<file path="config.mk">
export PLATFORM = asap7
export DESIGN_NAME = pc_fetch_unit
export DESIGN_NICKNAME = d
export VERILOG_FILES = /design/src/rtl/fetch_pkg.sv /design/src/rtl/fetch_slot.sv /design/src/rtl/pc_fetch_unit.sv
export SDC_FILE = /design/constraint.sdc
export NUM_CORES = 1
export LEC_CHECK = 0
export ABC_AREA = 1
export ABC_CLOCK_PERIOD_IN_PS = 710
export BUFFER_PORTS_ARGS = -buffer_cell BUFx2_ASAP7_75t_R
export CORE_ASPECT_RATIO = 1.2
export CORE_UTILIZATION = 50
export CORNER = TC
export DETAILED_ROUTE_END_ITERATION = 6
export GPL_TIMING_DRIVEN = 0
export PLACE_DENSITY = 0.78
export SLEW_MARGIN = 20
export SYNTH_ARGS = -nofsm -noshare
export SYNTH_HDL_FRONTEND = slang
export SYNTH_SLANG_ARGS = --single-unit
export TNS_END_PERCENT = 20
</file>
<file path="constraint.sdc">
# times in ps, capacitances in fF
create_clock -name clk -period 710 [get_ports clk]
set_input_delay 142 -clock clk [delete_from_list [all_inputs] [get_ports clk]]
set_output_delay 142 -clock clk [all_outputs]
set_load 5 [all_outputs]
</file>
<file path="src/rtl/fetch_pkg.sv">
// Shared types and constants for the instruction fetch unit: FSM states,
// datapath width, reset fetch address and the NOP encoding.
package fetch_pkg;

    localparam int unsigned WORD_W = 32;

    localparam logic [WORD_W-1:0] RESET_PC_DEFAULT = 32'h0000_3000;
    localparam logic [WORD_W-1:0] NOP_INSTR        = 32'h0000_0000;

    typedef enum logic [1:0] {
        S_REQ  = 2'd0,
        S_WAIT = 2'd1,
        S_DROP = 2'd2
    } fetch_state_e;

endpackage

</file>
<file path="src/rtl/fetch_slot.sv">
// IF/ID slot register: clear wins over load, and with neither asserted the
// slot holds its contents.
module fetch_slot
    import fetch_pkg::*;
#(
    parameter int unsigned WORD_W = fetch_pkg::WORD_W
) (
    input  logic              clk,
    input  logic              rst_n,
    input  logic              i_load,
    input  logic              i_clear,
    input  logic [WORD_W-1:0] i_pc,
    input  logic [WORD_W-1:0] i_instr,
    output logic              o_valid,
    output logic [WORD_W-1:0] o_pc,
    output logic [WORD_W-1:0] o_instr
);

    logic              r_valid;
    logic [WORD_W-1:0] r_pc;
    logic [WORD_W-1:0] r_instr;

    // Clearing only drops valid; pc/instr keep their last values.
    always_ff @(posedge clk or negedge rst_n) begin
        if (!rst_n) begin
            r_valid <= 1'b0;
            r_pc    <= '0;
            r_instr <= WORD_W'(NOP_INSTR);
        end else if (i_clear) begin
            r_valid <= 1'b0;
        end else if (i_load) begin
            r_valid <= 1'b1;
            r_pc    <= i_pc;
            r_instr <= i_instr;
        end
    end

    assign o_valid = r_valid;
    assign o_pc    = r_pc;
    assign o_instr = r_instr;

endmodule

</file>
<file path="src/rtl/pc_fetch_unit.sv">
// Single-outstanding instruction fetch: PC register, request FSM and the
// IF/ID slot. Redirects overwrite the PC and squash in-flight data.
module pc_fetch_unit #(
    parameter int unsigned        WORD_W   = fetch_pkg::WORD_W,
    parameter logic [WORD_W-1:0]  RESET_PC = WORD_W'(fetch_pkg::RESET_PC_DEFAULT)
) (
    input  logic              clk,
    input  logic              rst_n,
    input  logic              redirect_valid,
    input  logic [WORD_W-1:0] redirect_pc,
    output logic              imem_req,
    output logic [WORD_W-1:0] imem_addr,
    input  logic              imem_gnt,
    input  logic              imem_rvalid,
    input  logic [WORD_W-1:0] imem_rdata,
    output logic              if_valid,
    output logic [WORD_W-1:0] if_pc,
    output logic [WORD_W-1:0] if_instr,
    input  logic              if_ready
);

    import fetch_pkg::*;

    localparam logic [WORD_W-1:0] PC_STEP = WORD_W'(4);

    fetch_state_e      r_state;
    fetch_state_e      w_state_d;
    logic [WORD_W-1:0] r_pc;
    logic [WORD_W-1:0] w_pc_d;
    logic [WORD_W-1:0] r_req_pc;
    logic [WORD_W-1:0] w_req_pc_d;
    logic [WORD_W-1:0] w_redirect_pc;
    logic              w_req;
    logic              w_accept;
    logic              w_load;
    logic              w_clear;
    logic              unused_redirect_lsb;

    assign w_redirect_pc       = {redirect_pc[WORD_W-1:2], 2'b00};
    assign unused_redirect_lsb = ^redirect_pc[1:0];

    // Gated by rst_n so no request is visible while reset is held.
    assign w_req    = rst_n && (r_state == S_REQ) && (!if_valid || if_ready);
    assign w_accept = w_req && imem_gnt;

    always_comb begin
        w_state_d  = r_state;
        w_pc_d     = r_pc;
        w_req_pc_d = r_req_pc;
        w_load     = 1'b0;

        unique case (r_state)
            S_REQ: begin
                if (redirect_valid) begin
                    // A grant taken alongside a redirect is wrong-path.
                    if (w_accept) begin
                        w_state_d = S_DROP;
                    end
                end else if (w_accept) begin
                    w_req_pc_d = r_pc;
                    w_pc_d     = r_pc + PC_STEP;
                    w_state_d  = S_WAIT;
                end
            end
            S_WAIT: begin
                if (redirect_valid) begin
                    w_state_d = imem_rvalid ? S_REQ : S_DROP;
                end else if (imem_rvalid) begin
                    w_load    = 1'b1;
                    w_state_d = S_REQ;
                end
            end
            S_DROP: begin
                if (imem_rvalid) begin
                    w_state_d = S_REQ;
                end
            end
            default: begin
                w_state_d = S_REQ;
            end
        endcase

        if (redirect_valid) begin
            w_pc_d = w_redirect_pc;
        end
    end

    assign w_clear = redirect_valid || (if_valid && if_ready && !w_load);

    always_ff @(posedge clk or negedge rst_n) begin
        if (!rst_n) begin
            r_state  <= S_REQ;
            r_pc     <= RESET_PC;
            r_req_pc <= '0;
        end else begin
            r_state  <= w_state_d;
            r_pc     <= w_pc_d;
            r_req_pc <= w_req_pc_d;
        end
    end

    fetch_slot #(
        .WORD_W (WORD_W)
    ) u_slot (
        .clk     (clk),
        .rst_n   (rst_n),
        .i_load  (w_load),
        .i_clear (w_clear),
        .i_pc    (r_req_pc),
        .i_instr (imem_rdata),
        .o_valid (if_valid),
        .o_pc    (if_pc),
        .o_instr (if_instr)
    );

    assign imem_req  = w_req;
    assign imem_addr = r_pc;

endmodule
</file>
==> impl_metrics.json, run 1 <==
{
  "status": "finished clean",
  "rsz0062_at_grt": "false",
  "chipHeight_um": 17.17,
  "critPathMaxStageDelay_ps": 32,
  "regToRegEndpoint": "imem_addr[29]$_DFFE_PN0P_",
  "htree_levels": 4,
  "design_area_sq_um": 122.6,
  "grt_max_degree": 59,
  "worstSetupStartpointType": "input port",
  "vias_per_cell": 6.034,
  "worstSetupEndpointType": "primary output",
  "synthTopCellsByArea": "DFFASRHQNx1, NOR2x1, NAND2x1",
  "regToRegSetupSlack_ps": 420,
  "io_buffers": 160,
  "cts-root-buf": "BUFx4",
  "final_common_cell": "BUFx2",
  "yosys_warnings": 1,
  "drt-initial-drc-count": 102,
  "p_leak_nw": 80.05,
  "synthDistinctLibCells": 28,
  "combPwrFrac": 0.425,
  "area_growth_pct": 27.84,
  "path_class": "in -> out",
  "final.period_utilization": 0.5647,
  "cp_slowest_cell": "BUFx5",
  "min_path_type": "in -> async",
  "seqCellArea_sq_um": 47.39,
  "intPower_w": 0.0006664,
  "synth-seq-cells": 125,
  "place.gp.congestion": 0.5604,
  "ys_seq_area_frac": 0.4942,
  "wirelength_mm": 1.938,
  "antenna_cells": 0,
  "dpl.hpwl_mm": 1.555,
  "pwr_density_cell_nw_per_um2": 8798,
  "dr_wl_m4_um": 218,
  "crit_chain": "BUFx5 -> OAI21x1 -> NOR2x2 -> BUFx2",
  "final-setup-viol-count": 0,
  "cts_tree": "done",
  "wire_per_inst_um": 1.775,
  "grt-ovfl-total": 0,
  "syn_inst": 663,
  "drv_cap": 0,
  "relSlewSlack": 0.7394,
  "post-route-min-period_ps": 401.0,
  "final_cell_mix": "BUFx2, DFFASRHQNx1, TIEHIx1",
  "syn-cell-area_sq_um": 95.88,
  "numCtsBuffers": 17,
  "core_area_sq_um": 186.8,
  "cts_setup_buffers": 0,
  "first_pass_iters": 3,
  "seqPwrFrac": 0.364,
  "reg2reg_from": "imem_addr[2]$_DFFE_PN0P_",
  "fill_cells": 1079,
  "finClkSkew_ps": 5.972,
  "die_w_um": 14.64,
  "hold_viol": 0,
  "initial_core_util": 0.5131,
  "worstMarginPinSlew_ps": 83.40,
  "finalSetupTns_ps": 0,
  "num_rows": 55,
  "ios": 168,
  "m3WireLength_um": 989,
  "routedLengthm2_um": 645,
  "grtUsageTotal": 0.09661,
  "clockBufferDepth": 2,
  "multiInputGateArea_sq_um": 40.68,
  "grt_pass1_wl_mm": 3.116,
  "fmax_mhz": 2494,
  "p_clk_frac": 0.211,
  "yosysTopAreaCellShare": 0.4942,
  "die-area_sq_um": 251.4,
  "vias": 6589,
  "slew_violations": 0,
  "numClockSinks": 125,
  "holdWs_ps": 60.45,
  "holdBufCountCts": 0,
  "antenna_left": 0,
  "path_delay_family": "buffers and inverters",
  "reg2regPathDepth": 7,
  "p_switching_w": 0.0004119,
  "power_switching_share": 0.3820,
  "clock_latency_ps": 83,
  "clk_pin_slew_worst_paths_ps": 14,
  "worstSetupPathDepth": 4,
  "first_global_vias": 6296,
  "syn_avg_cell_area_sq_um": 0.1446,
  "nNetsFinal": 1041,
  "critPathBufInv": 2,
  "critical_path_arrival_ps": 259,
  "ir_drop_mv": 2.256,
  "synth_largest_area_cell": "DFFASRHQNx1",
  "drive_above_1_share": 0.3035,
  "cts_resized": 0,
  "dpl_cell_area_sq_um": 117.2,
  "required_ps": 568,
  "drc": 0,
  "cp_max_fo": 22
}
through the flow:
stage / total power, W / util / std cells / worst slack (ps)
CTS: 0.001085 / 0.6560 / 1092 / 310.8
global placement: 0.0008518 / 0.6225 / 1060 / 56.47
floorplan: 0.0007415 / - / 790 / 379.5
global route: 0.001114 / 0.6560 / 1092 / 306.0
detailed placement: 0.0008580 / 0.6274 / 1062 / 310.9
finish: 0.001078 / 0.6560 / 1092 / 309.0
layer usage:
metal  global-route usage  share of wire
M2                 0.2064           0.33
M3                 0.2017           0.51
M4                0.03164           0.11
M5                0.03365          0.043
M6                      0              0
M7                      0              0
synth_stat cells:
cell type / count
DFFASRHQNx1: 125
NOR2x1: 108
INVx1: 98
NAND2x1: 71
AO21x1: 68
OAI21x1: 35
OA21x2: 31
AOI22x1: 28
BUFx2: 22
XOR2x2: 13
AND2x2: 11
AND3x1: 6
BUFx3: 5
BUFx6f: 5
INVx2: 5
NAND2x2: 5
NAND3x1: 5
NOR2x2: 5
NOR3x1: 3
OR3x1: 3
AO31x2: 2
AOI21x1: 2
XOR2x1: 2
AO32x1: 1
BUFx12f: 1
BUFx4f: 1
TIEHIx1: 1
TIELOx1: 1
worst max-delay path by stage:
stage | from | endpoint | slack [ps]
after floorplan | if_ready | imem_addr[22]$_DFFE_PN0P_ | 380
after global placement | rst_n | imem_req | 56
after detailed placement | rst_n | imem_req | 311
after CTS | rst_n | imem_req | 311
after global routing | rst_n | imem_req | 306
final | rst_n | imem_req | 309
cell families after synthesis:
kind of cell              count (synthesis)  share of synthesized area
AOI/OAI and AO/OA                       167                     0.1887
xor gates and xnor gates                 15                    0.02540
buffers and inverters                   137                    0.08060
DFF                                     125                     0.4942
other                                     2                  0.0009124
and+or+nand+nor                         217                     0.2102
sequential cells by signal, summed over array words and instances, names as in the netlist:
register        cells
r_req_pc           30
u_slot.o_pc        30
r_state             2
imem_addr          30
u_slot.o_instr     32
u_slot.o_valid      1
power groups by stage:
stage	clock network [W]	logic, W	registers (W)
after floorplan	0	0.000350	0.000391
after global placement	0	0.000455	0.000396
after detailed placement	0	0.000461	0.000397
after CTS	0.000229	0.000462	0.000393
after global routing	0.000236	0.000480	0.000398
final	0.000227	0.000458	0.000393
layout make-up:
type,count,share of cell area
Multi-Input combinational cell,399,0.3319
Timing Repair Buffer,162,0.1027
Clock buffer,27,0.04187
Inverter,103,0.03735
Sequential cell,125,0.3866
Clock inverter,3,0.001784
Tie cell,129,0.04603
Tap cell,110,0.02617
Buffer,34,0.02569
No activity file was read; power rests on OpenSTA's default activity.
==> run 2: changes to the inputs <==
Settings changed: ABC_CLOCK_PERIOD_IN_PS 710 to 360, PLACE_DENSITY 0.78 to 0.81.
Clock period 710 ps to 360 ps, I/O delays scaled along.
==> impl_metrics.json, run 2 (synthesis results as in run 1) <==
{
  "io_buffers": 160,
  "num_rows": 55,
  "final-setup-viol-count": 0,
  "final_common_cell": "BUFx2",
  "grt-ovfl-total": 0,
  "final_cell_count_no_fill": 1094,
  "grt_pass1_wl_mm": 3.056,
  "htree_levels": 4,
  "min_path_type": "in -> reg",
  "worstSetupStartpointType": "flip-flop",
  "final_cell_mix": "BUFx2, DFFASRHQNx1, TIEHIx1",
  "initial_core_util": 0.5131,
  "dpl.cell_count": 1062,
  "cts_tree": "done",
  "p_leak_nw": 79.70,
  "final.period_utilization": 0.8420,
  "grtUsageTotal": 0.09482,
  "ios": 168,
  "clock_latency_ps": 82,
  "relSlewSlack": 0.7009,
  "cp_max_fo": 3,
  "nNetsFinal": 1042,
  "worstSetupEndpointType": "primary output",
  "antenna_left": 0,
  "reg2reg_from": "imem_addr[2]$_DFFE_PN0P_",
  "required_ps": 288,
  "holdBufCountCts": 1,
  "regToRegSetupSlack_ps": 73,
  "rsz0062_at_grt": "false",
  "die-area_sq_um": 251.4,
  "drc": 0,
  "reg2regPathDepth": 6,
  "clk_pin_slew_worst_paths_ps": 14,
  "vias": 6595,
  "wire_per_inst_um": 1.745,
  "numCtsBuffers": 17,
  "first_pass_iters": 2,
  "path_class": "reg -> out",
  "drt-initial-drc-count": 50,
  "die_w_um": 14.64,
  "cts_resized": 0,
  "ir_drop_mv": 4.710,
  "drv_cap": 0,
  "power_w": 0.002110,
  "pwr_density_cell_nw_per_um2": 17230,
  "post-route-min-period_ps": 303.1,
  "holdWs_ps": 9.755,
  "dpl_cell_area_sq_um": 117.2,
  "design_area_sq_um": 122.5,
  "vias_per_cell": 6.028,
  "clockBufferDepth": 2,
  "startpoint": "r_state[0]$_DFFE_PN0P_",
  "worstMarginPinSlew_ps": 95.72,
  "place.gp.congestion": 0.5702,
  "critical_path_arrival_ps": 231,
  "numClockSinks": 125,
  "largest_reg_flops": 32,
  "cts-root-buf": "BUFx4",
  "slew_violations": 0,
  "dpl.hpwl_mm": 1.567,
  "drive_above_1_share": 0.3049,
  "core_area_sq_um": 186.8,
  "area_growth_pct": 27.72,
  "finClkSkew_ps": 5.252,
  "regToRegEndpoint": "imem_addr[11]$_DFFE_PN0P_",
  "fmax_mhz": 3299,
  "first_global_vias": 6274,
  "cts_setup_buffers": 0,
  "worstSetupEndpoint": "imem_req",
  "hold_viol": 0,
  "status": "finished clean",
  "grt_max_degree": 51,
  "antenna_cells": 0,
  "chipHeight_um": 17.17,
  "wirelength_mm": 1.909,
  "fill_cells": 1050
}
run 2: power by group:
part	internal [W]	leakage (nW)	total, W	switching [W]
Sequential	0.000650	21.7	0.000774	0.000124
Clock	0.000275	7.35	0.000430	0.000156
Combinational	0.000373	50.7	0.000906	0.000533
run 2: per-stage QoR:
stage / TNS, ps / worst slack [ps] / utilization
floorplan: 0 / 95.56 / -
global placement: -11529 / -202.6 / 0.6225
detailed placement: 0 / 25.28 / 0.6274
CTS: 0 / 55.02 / 0.6554
global route: 0 / 46.39 / 0.6554
finish: 0 / 56.88 / 0.6554
run 2: layer usage:
layer | routed length [um] | up-vias | GRT usage
M4 | 220 | 94 | 0.03069
M1 | - | 2561 | -
M7 | 0 | - | 0
M6 | 0 | 0 | 0
M2 | 622 | 3559 | 0.1982
M3 | 983 | 381 | 0.2015
M5 | 82 | 0 | 0.03317
run 2: final cells by class:
type,count,area (sq um),share of cell area
Sequential cell,125,47.39,0.3870
Multi-Input combinational cell,399,40.68,0.3322
Timing Repair Buffer,163,12.66,0.1033
Tie cell,129,5.642,0.04608
Clock buffer,27,4.870,0.03977
Inverter,103,4.578,0.03739
Tap cell,110,3.208,0.02619
Buffer,34,3.149,0.02572
Clock inverter,4,0.2916,0.002381
run 2: how the worst min path moves through the flow:
stage	start	to	slack, ps	cells past startpoint
after floorplan	rst_n	imem_addr[12]$_DFFE_PN1P_	45	0
after global placement	u_slot.o_pc[25]$_DFFE_PN0P_	u_slot.o_pc[25]$_DFFE_PN0P_	72	2
after detailed placement	u_slot.o_pc[2]$_DFFE_PN0P_	u_slot.o_pc[2]$_DFFE_PN0P_	72	2
after CTS	redirect_pc[9]	imem_addr[9]$_DFFE_PN0P_	8	3
after global routing	imem_rdata[16]	u_slot.o_instr[16]$_DFFE_PN0P_	5	2
final	redirect_pc[18]	imem_addr[18]$_DFFE_PN0P_	10	3
run 2: critical path, stage by stage (launching register included):
cell and delay, ps:
DFFASRHQNx1 75, NAND2x2 23, NOR2x2 19, BUFx2 31
==> run 3: changes to the inputs <==
Settings changed: ABC_CLOCK_PERIOD_IN_PS 360 to 305, PLACE_DENSITY 0.81 to 0.78.
Clock period 360 ps to 305 ps, I/O delays scaled along.
==> impl_metrics.json, run 3 (synthesis results as in run 1) <==
{
  "grt-ovfl-total": 0,
  "reg2regPathDepth": 7,
  "die-area_sq_um": 251.4,
  "final_common_cell": "BUFx2",
  "clock_latency_ps": 83,
  "fill_cells": 1041,
  "dr_wl_m4_um": 224,
  "final_cell_count_no_fill": 1154,
  "antenna_left": 0,
  "drive_above_1_share": 0.3448,
  "place.gp.congestion": 0.5604,
  "path_class": "reg -> out",
  "status": "finished clean",
  "cts-root-buf": "BUFx4",
  "vias": 6960,
  "p_clk_frac": 0.209,
  "grt_pass1_wl_mm": 3.227,
  "combPwrFrac": 0.429,
  "first_pass_iters": 4,
  "grt_max_degree": 59,
  "numClockSinks": 125,
  "drv_cap": 0,
  "regToRegSetupSlack_ps": 15,
  "p_leak_nw": 84.28,
  "final-setup-viol-count": 0,
  "post-route-min-period_ps": 292.6,
  "worstMarginPinSlew_ps": 84.24,
  "nNetsFinal": 1103,
  "rsz0062_at_grt": "false",
  "dpl.cell_count": 1062,
  "power_switching_share": 0.3821,
  "final_cell_mix": "BUFx2, DFFASRHQNx1, TIEHIx1",
  "worstSetupStartpointType": "flip-flop",
  "seqPwrFrac": 0.362,
  "routedLengthm2_um": 659,
  "p_switching_w": 0.0009655,
  "ir_drop_mv": 5.249,
  "final.period_utilization": 0.9594,
  "required_ps": 244,
  "ios": 168,
  "core_area_sq_um": 186.8,
  "antenna_cells": 0,
  "hold_depth": 3,
  "worstSetupEndpointType": "primary output",
  "pwr_density_cell_nw_per_um2": 19880,
  "wire_per_inst_um": 1.744,
  "cts_tree": "done",
  "initial_core_util": 0.5131,
  "largest_reg_flops": 32,
  "cp_max_fo": 3,
  "critical_path_arrival_ps": 232,
  "num_rows": 55,
  "vias_per_cell": 6.031,
  "drt-initial-drc-count": 106,
  "io_buffers": 160,
  "clk_pin_slew_worst_paths_ps": 15,
  "grtUsageTotal": 0.09992,
  "finClkSkew_ps": 6.063,
  "hold_viol": 0,
  "min_path_type": "in -> reg",
  "wirelength_mm": 2.012,
  "fmax_mhz": 3417,
  "dpl.hpwl_mm": 1.555,
  "htree_levels": 4,
  "die_w_um": 14.64,
  "chipHeight_um": 17.17,
  "intPower_w": 0.001561,
  "clockBufferDepth": 2,
  "m3WireLength_mm": 1.046,
  "first_global_vias": 6623,
  "numCtsBuffers": 17,
  "cts_setup_buffers": 0,
  "slew_violations": 0,
  "utilization": 0.6802,
  "area_growth_pct": 32.56,
  "drc": 0,
  "relSlewSlack": 0.7368
}
[run 3: changes by cell type in the layout (fill, tap and decap cells not counted), sizes merged]
cell	before	now
INV	107	106
BUF	224	285
[run 3: path summary, 6_finish.rpt]
check,startpoint,endpoint
worst max-delay path,r_state[0]$_DFFE_PN0P_,imem_req
max in group asynchronous,rst_n,u_slot.o_instr[10]$_DFFE_PN0P_
worst min-delay path,redirect_pc[30],imem_addr[30]$_DFFE_PN0P_
min in group asynchronous,rst_n,imem_addr[13]$_DFFE_PN1P_
worst max register to register,imem_addr[2]$_DFFE_PN0P_,imem_addr[29]$_DFFE_PN0P_
worst min register to register,r_req_pc[25]$_DFFE_PN0P_,u_slot.o_pc[25]$_DFFE_PN0P_
[run 3: timing repair]
item	CTS	global route
resized for setup	0	0
hold buffers	58	4
hold endpoints to repair	75	4
[run 3: power by group through the flow]
stage	sequential [W]	clock [W]	combinational, W
2_1_floorplan	0.000910	0	0.000816
5_1_grt	0.000928	0.000548	0.00113
4_1_cts	0.000916	0.000533	0.00109
6_report	0.000915	0.000529	0.00108
3_3_place_gp	0.000923	0	0.00106
3_5_place_dp	0.000925	0	0.00107
[run 3: area by class of cell]
| type | instances | area (sq um) | share of cell area |
|---|---|---|---|
| plain buffers | 34 | 3.149 | 0.02478 |
| clock buffers | 27 | 5.132 | 0.04038 |
| clock inverters | 3 | 0.2187 | 0.001721 |
| inverters | 103 | 4.578 | 0.03602 |
| multi-input cells | 399 | 40.68 | 0.3201 |
| flip-flops and latches | 125 | 47.39 | 0.3728 |
| well taps | 110 | 3.208 | 0.02524 |
| tie cells | 129 | 5.642 | 0.04440 |
| repair buffers | 224 | 17.10 | 0.1346 |
[run 3: metal layers]
layer,vias up,global-route usage,share of wire
M7,-,0,0
M6,0,0,0
M3,442,0.2141,0.52
M5,0,0.03301,0.041
M4,93,0.02958,0.11
M1,2683,-,-
M2,3742,0.2111,0.33
[run 3: metrics by stage]
stage	setup TNS [ps]	instance area [sq um]	hold slack [ps]	total power, W	setup WS [ps]
finish	0	127.1	5.175	0.002527	12.39
CTS	0	126.8	0.05369	0.002538	10.73
floorplan	0	101.4	34.33	0.001726	40.56
detailed placement	0	117.2	66.62	0.001997	4.340
global placement	-14622	116.3	71.88	0.001983	-250.0
global route	0	127.1	1.035	0.002608	2.610
[run 3: critical path: stages (launching register included)]
cell         delay (ps)
DFFASRHQNx1          75
NAND2x2              23
NOR2x2               19
BUFx2                31
